===== config.mk =====
export PLATFORM = asap7
export DESIGN_NAME = rst_req_ctrl
export DESIGN_NICKNAME = d
export VERILOG_FILES = /design/src/rtl/rst_req_ctrl.sv
export SDC_FILE = /design/constraint.sdc
export NUM_CORES = 1
export LEC_CHECK = 0
export ABC_CLOCK_PERIOD_IN_PS = 1040
export BUFFER_PORTS_ARGS = -buffer_cell BUFx3_ASAP7_75t_R
export CAP_MARGIN = 30
export CORE_ASPECT_RATIO = 0.9
export CORE_MARGIN = 3
export CORE_UTILIZATION = 40
export CORNER = WC
export DETAILED_ROUTE_END_ITERATION = 16
export GPL_TIMING_DRIVEN = 0
export PLACE_DENSITY = 0.64
export SYNTH_ARGS = -nofsm -noshare
export SYNTH_HDL_FRONTEND = slang
export SYNTH_SLANG_ARGS = --single-unit

===== constraint.sdc =====
# times in ps, capacitances in fF
create_clock -name src_clk -period 1040 [get_ports src_clk]
set_clock_uncertainty 10 [all_clocks]
set_input_delay 52 -clock src_clk [delete_from_list [all_inputs] [get_ports src_clk]]
set_output_delay 52 -clock src_clk [all_outputs]
set_load 5 [all_outputs]

===== src/rtl/rst_req_ctrl.sv =====
// Reset request controller: turns sw, PLL lock-loss and watchdog events into a
// fixed-width active-low reset request followed by a cool-down lockout.
module rst_req_ctrl #(
  parameter int unsigned ASSERT_CYC = 16,
  parameter int unsigned COOL_CYC   = 64,
  parameter int unsigned WDT_CYC    = 1024,
  parameter int unsigned LOCK_FILT  = 4
) (
  input  logic       src_clk,
  input  logic       arstn,
  input  logic       sw_rst_req,
  input  logic       wdt_en,
  input  logic       wdt_kick,
  input  logic       pll_locked,
  output logic       rst_req_n,
  output logic [1:0] rst_cause,
  output logic       busy,
  output logic [7:0] rst_cnt
);

  localparam int unsigned MAX_CYC = (ASSERT_CYC > COOL_CYC) ? ASSERT_CYC : COOL_CYC;
  localparam int unsigned TMR_W   = ($clog2(MAX_CYC) < 1) ? 1 : $clog2(MAX_CYC);
  localparam int unsigned WDT_W   = ($clog2(WDT_CYC) < 1) ? 1 : $clog2(WDT_CYC);
  localparam int unsigned FILT_W  = ($clog2(LOCK_FILT) < 1) ? 1 : $clog2(LOCK_FILT);

  localparam logic [TMR_W-1:0]  ASSERT_LOAD = TMR_W'(ASSERT_CYC - 1);
  localparam logic [TMR_W-1:0]  COOL_LOAD   = TMR_W'(COOL_CYC - 1);
  localparam logic [WDT_W-1:0]  WDT_LAST    = WDT_W'(WDT_CYC - 1);
  localparam logic [FILT_W-1:0] FILT_LAST   = FILT_W'(LOCK_FILT - 1);

  typedef enum logic [1:0] {IDLE, ASSERT, COOL} state_t;

  state_t            state, state_nx;
  logic [TMR_W-1:0]  tmr, tmr_nx;
  logic [1:0]        rst_sync;
  logic [1:0]        pll_sync;
  logic              run;
  logic              pll_s;
  logic              armed;
  logic [FILT_W-1:0] low_cnt;
  logic              pll_fail;
  logic [WDT_W-1:0]  wdt_cnt;
  logic              wdt_fail_c;
  logic              pending_sw;
  logic              start_c;
  logic [1:0]        cause_c;

  assign run   = rst_sync[1];
  assign pll_s = pll_sync[1];

  // Reset release and PLL lock both cross into src_clk through two flops.
  always_ff @(posedge src_clk or negedge arstn) begin
    if (!arstn) begin
      rst_sync <= 2'b00;
      pll_sync <= 2'b00;
    end else begin
      rst_sync <= {rst_sync[0], 1'b1};
      pll_sync <= {pll_sync[0], pll_locked};
    end
  end

  // Lock-loss filter: armed by a high lock, fires after LOCK_FILT low cycles.
  always_ff @(posedge src_clk or negedge arstn) begin
    if (!arstn) begin
      armed    <= 1'b0;
      low_cnt  <= '0;
      pll_fail <= 1'b0;
    end else begin
      pll_fail <= armed && !pll_s && (low_cnt == FILT_LAST);
      if (!armed || pll_s || (low_cnt == FILT_LAST)) low_cnt <= '0;
      else                                          low_cnt <= low_cnt + FILT_W'(1);
      if (start_c)    armed <= 1'b0;
      else if (pll_s) armed <= 1'b1;
    end
  end

  assign wdt_fail_c = (state == IDLE) && wdt_en && (wdt_cnt == WDT_LAST);

  always_ff @(posedge src_clk or negedge arstn) begin
    if (!arstn) begin
      wdt_cnt <= '0;
    end else if ((state != IDLE) || !run || !wdt_en || wdt_kick || wdt_fail_c) begin
      wdt_cnt <= '0;
    end else begin
      wdt_cnt <= wdt_cnt + WDT_W'(1);
    end
  end

  // A software request while busy is remembered until the lockout ends.
  always_ff @(posedge src_clk or negedge arstn) begin
    if (!arstn)                               pending_sw <= 1'b0;
    else if (start_c)                         pending_sw <= 1'b0;
    else if ((state != IDLE) && sw_rst_req)   pending_sw <= 1'b1;
  end

  always_comb begin
    state_nx = state;
    tmr_nx   = tmr;
    start_c  = 1'b0;
    cause_c  = 2'b11;
    if (sw_rst_req || pending_sw) cause_c = 2'b01;
    else if (pll_fail)            cause_c = 2'b10;
    case (state)
      IDLE: begin
        if (run && (sw_rst_req || pending_sw || pll_fail || wdt_fail_c)) begin
          state_nx = ASSERT;
          tmr_nx   = ASSERT_LOAD;
          start_c  = 1'b1;
        end
      end
      ASSERT: begin
        if (tmr == '0) begin
          state_nx = COOL;
          tmr_nx   = COOL_LOAD;
        end else begin
          tmr_nx = tmr - TMR_W'(1);
        end
      end
      COOL: begin
        if (tmr == '0) state_nx = IDLE;
        else           tmr_nx   = tmr - TMR_W'(1);
      end
      default: state_nx = IDLE;
    endcase
  end

  always_ff @(posedge src_clk or negedge arstn) begin
    if (!arstn) begin
      state     <= IDLE;
      tmr       <= '0;
      rst_req_n <= 1'b1;
      busy      <= 1'b0;
      rst_cause <= 2'b00;
      rst_cnt   <= 8'd0;
    end else begin
      state     <= state_nx;
      tmr       <= tmr_nx;
      rst_req_n <= (state_nx != ASSERT);
      busy      <= (state_nx != IDLE);
      if (start_c) begin
        rst_cause <= cause_c;
        if (rst_cnt != 8'hFF) rst_cnt <= rst_cnt + 8'd1;
      end
    end
  end

endmodule


Yosys cells after proc, flatten, opt, wreduce, memory -nomap -nowiden
Cells that the tools add are included. W data, S select, Z words.

Input port bits: 6. Output and inout port bits: 12. Word-level logic and storage cells: 71. Flip-flop bits (word level): 39.

Muxes and demuxes: 18. Equality and inequality tests: 8. Reduce and logical (&&, ||, !) cells: 28. $add $sub $neg: 4.

Operators with widths (count): $mux W6 (3); $pmux W6 S3 (1); $add A10 B1 Y10 const B (1); $eq A10 B10 Y1 const B (1); $mux W10 (1); $mux W2 (5); $logic_or A1 B1 Y1 (9); $add A8 B1 Y8 const B (1); $ne A8 B8 Y1 const B (1); $reduce_bool A2 Y1 (4); $mux W1 (7); $logic_and A1 B1 Y1 (6); $logic_not A6 Y1 (1); $pmux W2 S3 (1); $sub A6 B1 Y6 const B (1); $eq A2 B2 Y1 const B (2); $logic_not A1 Y1 (4); $ne A2 B1 Y1 const B (2); $reduce_and A3 Y1 (1); $reduce_bool A3 Y1 (1); $add A2 B1 Y2 const B (1); $eq A2 B1 Y1 const B (1); $logic_not A2 Y1 (1); $ne A2 B2 Y1 const B (1); $reduce_and A2 Y1 (1).

Logic depth before layout (Yosys ltp)
Gate-level depths: netlist of run 1.

Word-level depth: 8. Mapped depth: 6. Depth with buffers taken out: 5.

Worst setup path before layout of run 1
OpenSTA, ideal clock, no wires.

Path kind: reg2reg. Start: reg wdt_cnt[1]. End: reg rst_cnt[1]. Setup time: 40.0 ps. Period minus slack after synthesis: 487.7 ps. Path slack: 552.3 ps. Cell stages (with the launch flop): 7. Buffers on the path: 1. Required time: 990.0 ps. Data arrival time: 437.7 ps. Path through: DFFASRHQNx1 -> OR5x1 -> OR4x1 -> OA21x2 -> BUFx6f -> OR4x1 -> XNOR2x1.

Longest elaborated chain between the ends: 7.

Ends and longest elaborated chain: start, declared (line 42) `logic [WDT_W-1:0] wdt_cnt;`; start signal, assigned (line 85) `wdt_cnt <= wdt_cnt + WDT_W'(1);`; $eq A10 B10 Y1 (line 77) `assign wdt_fail_c = (state == IDLE) && wdt_en && (wdt_cnt == WDT_LAST);`; $logic_and A1 B1 Y1 (line 77); $logic_or A1 B1 Y1 (line 105) `if (run && (sw_rst_req || pending_sw || pll_fail || wdt_fail_c)) begin`; $logic_and A1 B1 Y1 (line 105); $mux W1 (line 105); $mux W1 (line 103) `case (state)`; $reduce_and A2 Y1 (no line); end signal, assigned (line 142) `if (rst_cnt != 8'hFF) rst_cnt <= rst_cnt + 8'd1;`; end, declared (line 18) `output logic [7:0] rst_cnt`.

Every way passes these cells. A chain may end at the register's enable or synchronous reset.

Worst setup path after layout of run 1
Start: reg wdt_cnt[1]. End: reg rst_cause[0].

Longest elaborated chain between the ends: 6.

Ends and longest elaborated chain: $eq A10 B10 Y1 (line 77); $logic_and A1 B1 Y1 (line 77); $logic_or A1 B1 Y1 (line 105); $logic_and A1 B1 Y1 (line 105); $mux W1 (line 105); $mux W1 (line 103); end signal, assigned (line 141) `rst_cause <= cause_c;`; end, declared (line 16) `output logic [1:0] rst_cause,`.

Every way passes these cells.

==> results of run 1 <==
worst register-to-register path: cells and delay by family, from the launching register on:
kind               cells  stage delay (ps)
DFF                    1              126
AOI/OAI and AO/OA      2              110
and+or+nand+nor        3              254
metrics by stage:
step / worst slack (ps) / instances / power, mW / util (%)
global placement: 529 / 287 / 0.0989 / 49.4
global route: 501 / 304 / 0.122 / 51.4
detailed placement: 529 / 287 / 0.0993 / 49.4
floorplan: 552 / 214 / 0.0884 / -
finish: 514 / 304 / 0.117 / 51.4
CTS: 517 / 303 / 0.117 / 51.3
per-layer routing:
layer | up-vias | part of all wire (%) | global-route usage [%]
M1 | 685 | - | -
M2 | 991 | 41 | 6.34
M3 | 73 | 44 | 5.27
M4 | 14 | 11 | 1.91
M5 | 0 | 3.5 | 0.909
M6 | 0 | 0 | 0
M7 | - | 0 | 0
power groups by stage:
stage	clock network (mW)	registers [mW]	logic, mW
after floorplan	0	0.0488	0.0396
after global routing	0.0195	0.0498	0.0526
after CTS	0.0185	0.0489	0.0500
after global placement	0	0.0498	0.0491
after detailed placement	0	0.0499	0.0494
final	0.0182	0.0489	0.0495
cell type report:
cell class	count	area, µm²	share of cell area [%]
sequential	39	14.8	43.8
multi-input combinational	107	11.4	33.8
timing repair buffer	26	2.14	6.35
tie	40	1.75	5.18
tap	56	1.63	4.84
inverter	25	1.09	3.24
clock buffer	5	0.365	1.08
clock inverter	3	0.292	0.864
buffer	3	0.292	0.864
sequential cells by signal, summed over array words and instances, names as in the netlist, 2 cells and up:
name / flops
wdt_cnt: 10
rst_cnt: 8
low_cnt: 2
tmr: 6
rst_cause: 2
pll_sync: 2
rst_sync: 2
state: 2
kinds of logic after synthesis:
family / count (synthesis)
xor gates and xnor gates: 10
other: 1
DFF: 39
buffers and inverters: 28
AOI/OAI and AO/OA: 32
adders and majority gates: 1
and+or+nand+nor: 64
cell usage in the layout, fill, tap and decap left out, drive strengths merged, types with 3 or more instances in the layout:
master      n
DFFASRHQN  39
NAND2      13
AO221       3
OR5         3
OAI21       7
TIEHI      40
AO21       10
XNOR2       5
AOI21       5
BUF        34
OR4         7
AND4        5
NOR2        5
XOR2        5
OR2         3
AND3       10
INV        28
AND2       13
OR3         4
OA21        4
worst min path at each step:
stage | from | endpoint | slack, ps | depth (start not counted)
6_report | arstn | tmr[3] | 4 | 3
5_1_grt | arstn | pending_sw | 6 | 3
4_1_cts | sw_rst_req | rst_cause[1] | 0.7 | 4
3_5_place_dp | pll_locked | pll_sync[0] | 47 | 1
3_3_place_gp | pll_locked | pll_sync[0] | 47 | 1
2_1_floorplan | arstn | rst_req_n | -0.8 | 0
timing repair:
| item | in CTS | in global routing |
|---|---|---|
| setup endpoints to repair | 0 | 0 |
| hold buffers | 8 | 1 |
| endpoints found under the hold margin | 43 | 1 |
==> impl_metrics.tcl, run 1 <==
set metrics [dict create \
    p_clk_share_pct 15.6 \
    crit_end "rst_cause[0]" \
    cp-end-kind "register" \
    holdWs_ps 4.34 \
    internal-power_mw 0.0692 \
    numClockSinks 39 \
    crit_type "register to register" \
    setup_viol 0 \
    placed_cell_area_um2 32.5 \
    synth_most_common_cell "DFFASRHQNx1" \
    outcome "finished, final reports clean" \
    swShare_pct 40.4 \
    drt_wl_total_um 461 \
    yosysTopAreaCell "DFFASRHQNx1" \
    crit_start "wdt_cnt[1]" \
    wl_per_cell_um 1.52 \
    critPathLaunchType "register" \
    drive_gt1_share_pct 28.2 \
    cts.htree.levels 2 \
    synth_adder_area_share_pct 0.475 \
    ant_nets 0 \
    period_needed_ps 526 \
    p_sw_mw 0.0472 \
    wl_m2_um 189 \
    ys_seq_area_share_pct 53.5 \
    irDropWorstVdd_v 0.000938 \
    die_w_um 14.8 \
    final_hold_viol_count 0 \
    via_count 1763 \
    post-cts-setup-buffers 0 \
    relSlewSlack_pct 57.7 \
    fillers 358 \
    power.density_nw_per_um2 3460 \
    seqPwrFrac_pct 41.9 \
    synth-compound-area-share_pct 13.1 \
    ios 18 \
    setup_tns_ps 0 \
    arrival_ps 573 \
    synth_comb_area_leader "simple AND/OR/NAND/NOR gates" \
    grt_use_total_pct 2.93 \
    post_synth_xor_area_fraction_pct 5.91 \
    numCtsBuffers 5 \
    synth.distinct_cells 30 \
    initial_utilization_pct 42.0 \
    overflow 0 \
    path_depth 5 \
    rows 28 \
    hpwlAfterDp_um 330 \
    dieArea_um2 205 \
    async_flop_share_pct 100 \
    fin_area_um2 33.8 \
    drc 0 \
    required_ps 1087 \
    slew_violations 0 \
    reg2reg_depth 5 \
    r2r_slack_ps 514 \
    fin_crit_sh_pct 50.6 \
    viasPerCell 5.80 \
    ys_ff_latch 39 \
    path_buf_inv 0 \
    rsz0062_at_grt "false" \
    cts.clk_slew.worst_paths_ps 65 \
    synthFlopType "DFFASRHQNx1" \
    slowest_stage "DFFASRHQNx1" \
    wl_m3_um 204 \
    diodes 0 \
    areaGrowthSynthToFinish_pct 22.2 \
    maxCapViolations 0 \
    synth.top_cells.by_area "DFFASRHQNx1, AND2x2, INVx1" \
    ys_top_cells_by_count "DFFASRHQNx1, INVx1, AND2x2" \
    tightest_slew_ps 135 \
    grt_pass1_wl_um 794 \
    yosysTopAreaCellShare_pct 53.5 \
    clk_path_buf_depth 2 \
    critPathMaxFanout 10 \
    die_h_um 13.9 \
    post_cts_resized 0 \
    cts-root-buf "BUFx2" \
    crit_path_cell_trace "OR5x1 > OR4x1 > OAI21x1 > AND2x2 > OA21x2" \
    min_path_type "input pin to async pin" \
    netlist_instances 175 \
    place.gp.congestion 0.522 \
    crit_family "simple AND/OR/NAND/NOR gates" \
    wl_m4_um 49 \
    p_leak_nw 300 \
    grt_pass1_vias 1687 \
    grt_max_degree 27 \
    regToRegStartpoint "wdt_cnt[1]" \
    fmax_ghz 1.90 \
    syn_area_per_cell_um2 0.158 \
    fin_nets 253 \
    syn_area_um2 27.6 \
    cts_tree "built" \
    yosys_warnings 1 \
    io_buffers 17 \
    synth-simple-area-share_pct 21.8 \
    drtIter0Drc 37 \
    max_stage_delay_ps 126 \
    insertion_delay_ps 83 \
    reg2reg_to "rst_cause[0]" \
    power.share.combinational_pct 42.4 \
    coreArea_um2 65.7 \
    drt_pass1_iterations 2 \
]
(Power assumes the default switching activity.)
==> run 2, diff against run 1 <==
- ABC_CLOCK_PERIOD_IN_PS: 1040 -> 472
- PLACE_DENSITY: 0.64 -> 0.66
- clock period: 1040 -> 472 ps (I/O delays scaled with it)
==> run 2 against run 1 <==
Compared with the run above:
- sequential share of layout area fell by 1.7 points
- critical endpoint is now rst_cnt[3]
- maximum frequency increased by 14%
- routed wire length up 3.3%
- utilization rose by 2.1 points
- power up 130%
- sequential power grew 120%
- setup slack got worse by 500 ps
- combinational power is 120% higher
- via count up 1.4%
- critical path depth up 1
- design area up 4.0%
==> impl_metrics.tcl, run 2 (same netlist as run 1, synthesis figures left out) <==
set metrics [dict create \
    fin_crit_sh_pct 97.5 \
    dieArea_um2 205 \
    diodes 0 \
    coreArea_um2 65.7 \
    ios 18 \
    crit_family "simple AND/OR/NAND/NOR gates" \
    power.share.combinational_pct 42.0 \
    hpwlAfterDp_um 335 \
    reg_top3 "wdt_cnt x10, rst_cnt x8, tmr x6" \
    arrival_ps 502 \
    wl_per_cell_um 1.49 \
    crit_path_cell_trace "OR5x1 > OR4x1 > OAI21x1 > BUFx3 > NAND2x1 > XNOR2x2" \
    relSlewSlack_pct 67.6 \
    cts.htree.levels 2 \
    rows 28 \
    via_count 1787 \
    fmax_ghz 2.17 \
    final_hold_viol_count 0 \
    top_register "wdt_cnt" \
    place.gp.congestion 0.519 \
    io_buffers 17 \
    p_leak_nw 324 \
    max_stage_delay_ps 105 \
    clk_path_buf_depth 2 \
    grt_pass1_wl_um 794 \
    grt_pass1_vias 1685 \
    cts-root-buf "BUFx2" \
    p_clk_share_pct 17.4 \
    seqPwrFrac_pct 40.6 \
    wl_m2_um 187 \
    wl_m3_um 224 \
    numClockSinks 39 \
    crit_type "register to register" \
    min_delay_path_depth 5 \
    insertion_delay_ps 78 \
    maxCapViolations 0 \
    grt_max_degree 39 \
    viasPerCell 5.60 \
    numCtsBuffers 5 \
    swShare_pct 37.8 \
    die_h_um 13.9 \
    outcome "finished, final reports clean" \
    slowest_stage "DFFASRHQNx1" \
    grt_use_total_pct 2.95 \
    cts.clk_slew.worst_paths_ps 55 \
    internal-power_mw 0.164 \
    largest_reg_flops 10 \
    rsz0062_at_grt "true" \
    reg2reg_depth 6 \
    setup_tns_ps 0 \
    critPathLaunchType "register" \
    setup_viol 0 \
    critPathMaxFanout 8 \
    final_cell_mix "TIEHIx1, DFFASRHQNx1, BUFx2" \
    min_path_type "input pin to register" \
    irDropWorstVdd_v 0.00177 \
    required_ps 514 \
    drt_pass1_iterations 2 \
    cts_tree "built" \
    fillers 368 \
    wl_m4_um 55 \
    drt_wl_total_um 476 \
    initial_utilization_pct 42.0 \
    path_buf_inv 1 \
    path_depth 6 \
    overflow 0 \
    slew_violations 0 \
    power.density_nw_per_um2 7540 \
    drive_gt1_share_pct 32.3 \
    tightest_slew_ps 104 \
    drc 0 \
    drtIter0Drc 27 \
    fin_nets 268 \
    holdWs_ps 5.11 \
    cp-end-kind "register" \
    areaGrowthSynthToFinish_pct 27.1 \
    period_needed_ps 460 \
    ant_nets 0 \
    final_common_cell "TIEHIx1" \
    p_sw_mw 0.100 \
    die_w_um 14.8 \
]
run 2: timing repair:
item	in CTS	in global routing
hold endpoints to repair	46	3
pin swaps	4	5
setup endpoints to repair	14	10
setup buffers	8	2
hold buffers	14	1
cloned	0	0
run 2: worst reg2reg max path, delay by kind of cell, from the launching register on:
family,cells,stage delay [ps]
DFF,1,105
xor gates and xnor gates,1,42
buffers and inverters,1,47
AOI/OAI and AO/OA,1,58
and+or+nand+nor,3,173
run 2: through the flow:
| stage | instances | util (%) | total power [mW] | area [µm²] | setup slack [ps] |
|---|---|---|---|---|---|
| 3_3_place_gp | 287 | 49.4 | 0.217 | 32.5 | -37.0 |
| 6_report | 319 | 53.4 | 0.265 | 35.1 | 12.0 |
| 2_1_floorplan | 214 | - | 0.194 | 29.3 | -11.8 |
| 4_1_cts | 316 | 53.0 | 0.266 | 34.8 | 3.10 |
| 3_5_place_dp | 287 | 49.4 | 0.218 | 32.5 | -38.5 |
| 5_1_grt | 319 | 53.4 | 0.277 | 35.1 | -2.94 |
run 2: power groups by stage:
stage	Clock [mW]	Sequential, mW	Combinational (mW)
2_1_floorplan	0	0.107	0.0870
3_3_place_gp	0	0.110	0.108
3_5_place_dp	0	0.110	0.109
4_1_cts	0.0474	0.107	0.111
5_1_grt	0.0498	0.109	0.118
6_report	0.0462	0.107	0.111
run 2: cell type report:
class,instances,area [µm²],area share [%]
tie,40,1.75,4.98
clock buffer,7,0.744,2.12
sequential,39,14.8,42.1
clock inverter,1,0.0729,0.208
inverter,25,1.09,3.11
tap,56,1.63,4.65
multi-input combinational,107,11.4,32.5
timing repair buffer,42,3.48,9.92
buffer,2,0.146,0.415
run 2: routing by layer:
layer	share of wire (%)	GRT usage, %
M4	12	2.02
M3	47	5.26
M2	39	6.53
M6	0	0
M5	1.7	0.677
M7	0	0
run 2: final timing paths:
check | startpoint | slack [ps] | end
setup / recovery | wdt_cnt[1] | 12 | rst_cnt[3]
hold / removal | sw_rst_req | 5 | rst_cause[1]
setup reg to reg | wdt_cnt[1] | 12 | rst_cnt[3]
hold reg to reg | rst_sync[0] | 57 | rst_sync[1]
max in group asynchronous | arstn | 365 | rst_cnt[7]
min in group asynchronous | arstn | 22 | rst_req_n
==> run 3, diff against run 2 <==
- ABC_AREA: unset -> 1
- GPL_TIMING_DRIVEN: 0 -> unset
==> run 3 against run 2 <==
Compared with the run above:
- synthesized area grew 14%
- setup slack improved by 11 ps
- synthesized cell count grew 16%
- die area increased by 7.9%
- non-clock buffer count shrank 11
- register-to-register slack improved by 11 ps
- design area up 9.0%
- critical endpoint is now rst_cnt[6]
- count of clock-buffer cells in the layout is the same
- critical path depth increased by 2
- sequential share of layout area fell by 3.5 points
- first-iteration DRC count rose by 37%
==> impl_metrics.tcl, run 3 <==
set metrics [dict create \
    viasPerCell 5.52 \
    p_leak_nw 397 \
    top_register "wdt_cnt" \
    largest_reg_flops 10 \
    syn_area_per_cell_um2 0.155 \
    ant_nets 0 \
    cts-root-buf "BUFx2" \
    initial_utilization_pct 41.8 \
    fillers 394 \
    cp-end-kind "register" \
    final_cell_mix "TIEHIx1, DFFASRHQNx1, INVx1" \
    placed_cell_area_um2 36.4 \
    fin_util_pct 50.9 \
    numClockSinks 39 \
    critPathLaunchType "register" \
    netlist_instances 203 \
    irDropWorstVdd_v 0.000945 \
    fin_nets 287 \
    min_path_type "input pin to register" \
    r2r_slack_ps 23 \
    yosysTopAreaCellShare_pct 47.1 \
    setup_viol 0 \
    overflow 0 \
    required_ps 512 \
    drtIter0Drc 37 \
    die_h_um 14.4 \
    whs_endpoint "wdt_cnt[3]" \
    drive_gt1_share_pct 30.5 \
    fmax_ghz 2.23 \
    final_common_cell "TIEHIx1" \
    clk_path_buf_depth 2 \
    grt_pass1_wl_um 839 \
    synth.top_cells.by_area "DFFASRHQNx1, OAI21x1, NAND3x1" \
    drc 0 \
    grt_use_total_pct 2.88 \
    maxCapViolations 0 \
    final_hold_viol_count 0 \
    crit_type "register to register" \
    rows 30 \
    io_buffers 17 \
    arrival_ps 488 \
    drt_pass1_iterations 2 \
    dieArea_um2 221 \
    dp.cells 320 \
    place.gp.congestion 0.530 \
    crit_start "wdt_cnt[0]" \
    syn_area_um2 31.4 \
    synth.distinct_cells 26 \
    numCtsBuffers 5 \
    wl_per_cell_um 1.41 \
    die_w_um 15.3 \
    cts.htree.levels 2 \
    reg2reg_depth 8 \
    worstHoldStart "wdt_en" \
    relSlewSlack_pct 58.0 \
    fin_area_um2 38.3 \
    via_count 1887 \
    insertion_delay_ps 79 \
    slew_violations 0 \
    fin_ws_ps 23.3 \
    holdWs_ps 3.59 \
    grt_max_degree 39 \
    reg_top3 "wdt_cnt x10, rst_cnt x8, tmr x6" \
    synth_most_common_cell "DFFASRHQNx1" \
    grt_pass1_vias 1809 \
    drt_wl_total_um 483 \
    power.density_nw_per_um2 2830 \
    fin_crit_sh_pct 95.1 \
    min_delay_path_depth 5 \
    areaGrowthSynthToFinish_pct 21.9 \
    coreArea_um2 75.2 \
    synthFlopType "DFFASRHQNx1" \
    async_flop_share_pct 100 \
    cts.clk_slew.worst_paths_ps 54 \
    period_needed_ps 449 \
    yosysTopAreaCell "DFFASRHQNx1" \
    setup_tns_ps 0 \
    diodes 0 \
    regToRegStartpoint "wdt_cnt[0]" \
    rsz0062_at_grt "false" \
    tightest_slew_ps 135 \
    power_mw 0.108 \
    hpwlAfterDp_um 376 \
    ios 18 \
    reg2reg_to "rst_cnt[6]" \
    cts_tree "built" \
    stdcell_count 342 \
    ys_ff_latch 39 \
    post-place-ws_ps 28.0 \
    yosys_warnings 1 \
    ys_top_cells_by_count "DFFASRHQNx1, INVx1, OAI21x1" \
    critPathMaxFanout 9 \
    outcome "finished, final reports clean" \
    ys_seq_area_share_pct 47.1 \
]
-- run 3: changes by cell type after synthesis, sizes merged, moves of 4 or more --
cell   previous run  this run
XNOR2             5         1
NAND2            13        30
AND2             13         5
AND4              5         0
NOR2              5        20
AO21             10         3
INV              25        35
OAI21             7        19
NOR3              0         4
OR4               7         0
NAND3             1        12
-- run 3: where the power goes --
part / internal, mW / total, mW / switching [mW]
logic: 0.00287 / 0.00831 / 0.00515
clock network: 0.0217 / 0.0466 / 0.0249
registers: 0.0525 / 0.0534 / 0.000817
-- run 3: worst max-delay path by stage --
| stage | endpoint | cells past startpoint | slack [ps] |
|---|---|---|---|
| 3_5_place_dp | rst_cnt[6] | 8 | 28 |
| 6_report | rst_cnt[6] | 8 | 23 |
| 4_1_cts | rst_cnt[6] | 8 | 20 |
| 2_1_floorplan | rst_cnt[4] | 8 | 52 |
| 3_3_place_gp | rst_cnt[6] | 8 | 36 |
| 5_1_grt | rst_cnt[6] | 8 | 6 |
-- run 3: repair_timing --
item / in CTS / in global routing
hold endpoints to repair: 47 / 4
hold buffers: 13 / 1
setup buffers: 0 / 0
-- run 3: cell families after synthesis --
group | after synthesis | share of synthesized area [%]
DFF | 39 | 47.1
xor gates and xnor gates | 7 | 3.57
other | 1 | 0.139
AOI/OAI and AO/OA | 33 | 12.0
and+or+nand+nor | 87 | 31.6
buffers and inverters | 36 | 5.71
-- run 3: worst max-delay path: stages (launching register included) --
cell and delay, ps:
DFFASRHQNx1 117, NOR2x2 37, NAND2x2 32, NOR2x2 29, AOI21x1 46, NOR2x2 39, NAND2x2 53, NOR2x1 33
OAI21x1 21
-- run 3: area by class of cell --
cell class	instances	area, µm²	area share (%)
multi-input cells	127	14.8	38.7
repair buffers	33	2.74	7.16
flip-flops and latches	39	14.8	38.6
tie cells	40	1.75	4.57
clock buffers	7	0.744	1.94
well taps	60	1.75	4.57
clock inverters	1	0.0729	0.190
inverters	35	1.65	4.30
-- run 3: per-layer routing --
metal,global-route usage (%),vias to the layer above,routed length (µm)
M4,1.37,18,31
M2,6.29,1065,195
M5,0.785,0,14
M3,5.58,53,242
M6,0,0,0
M7,0,-,0
M1,-,751,-
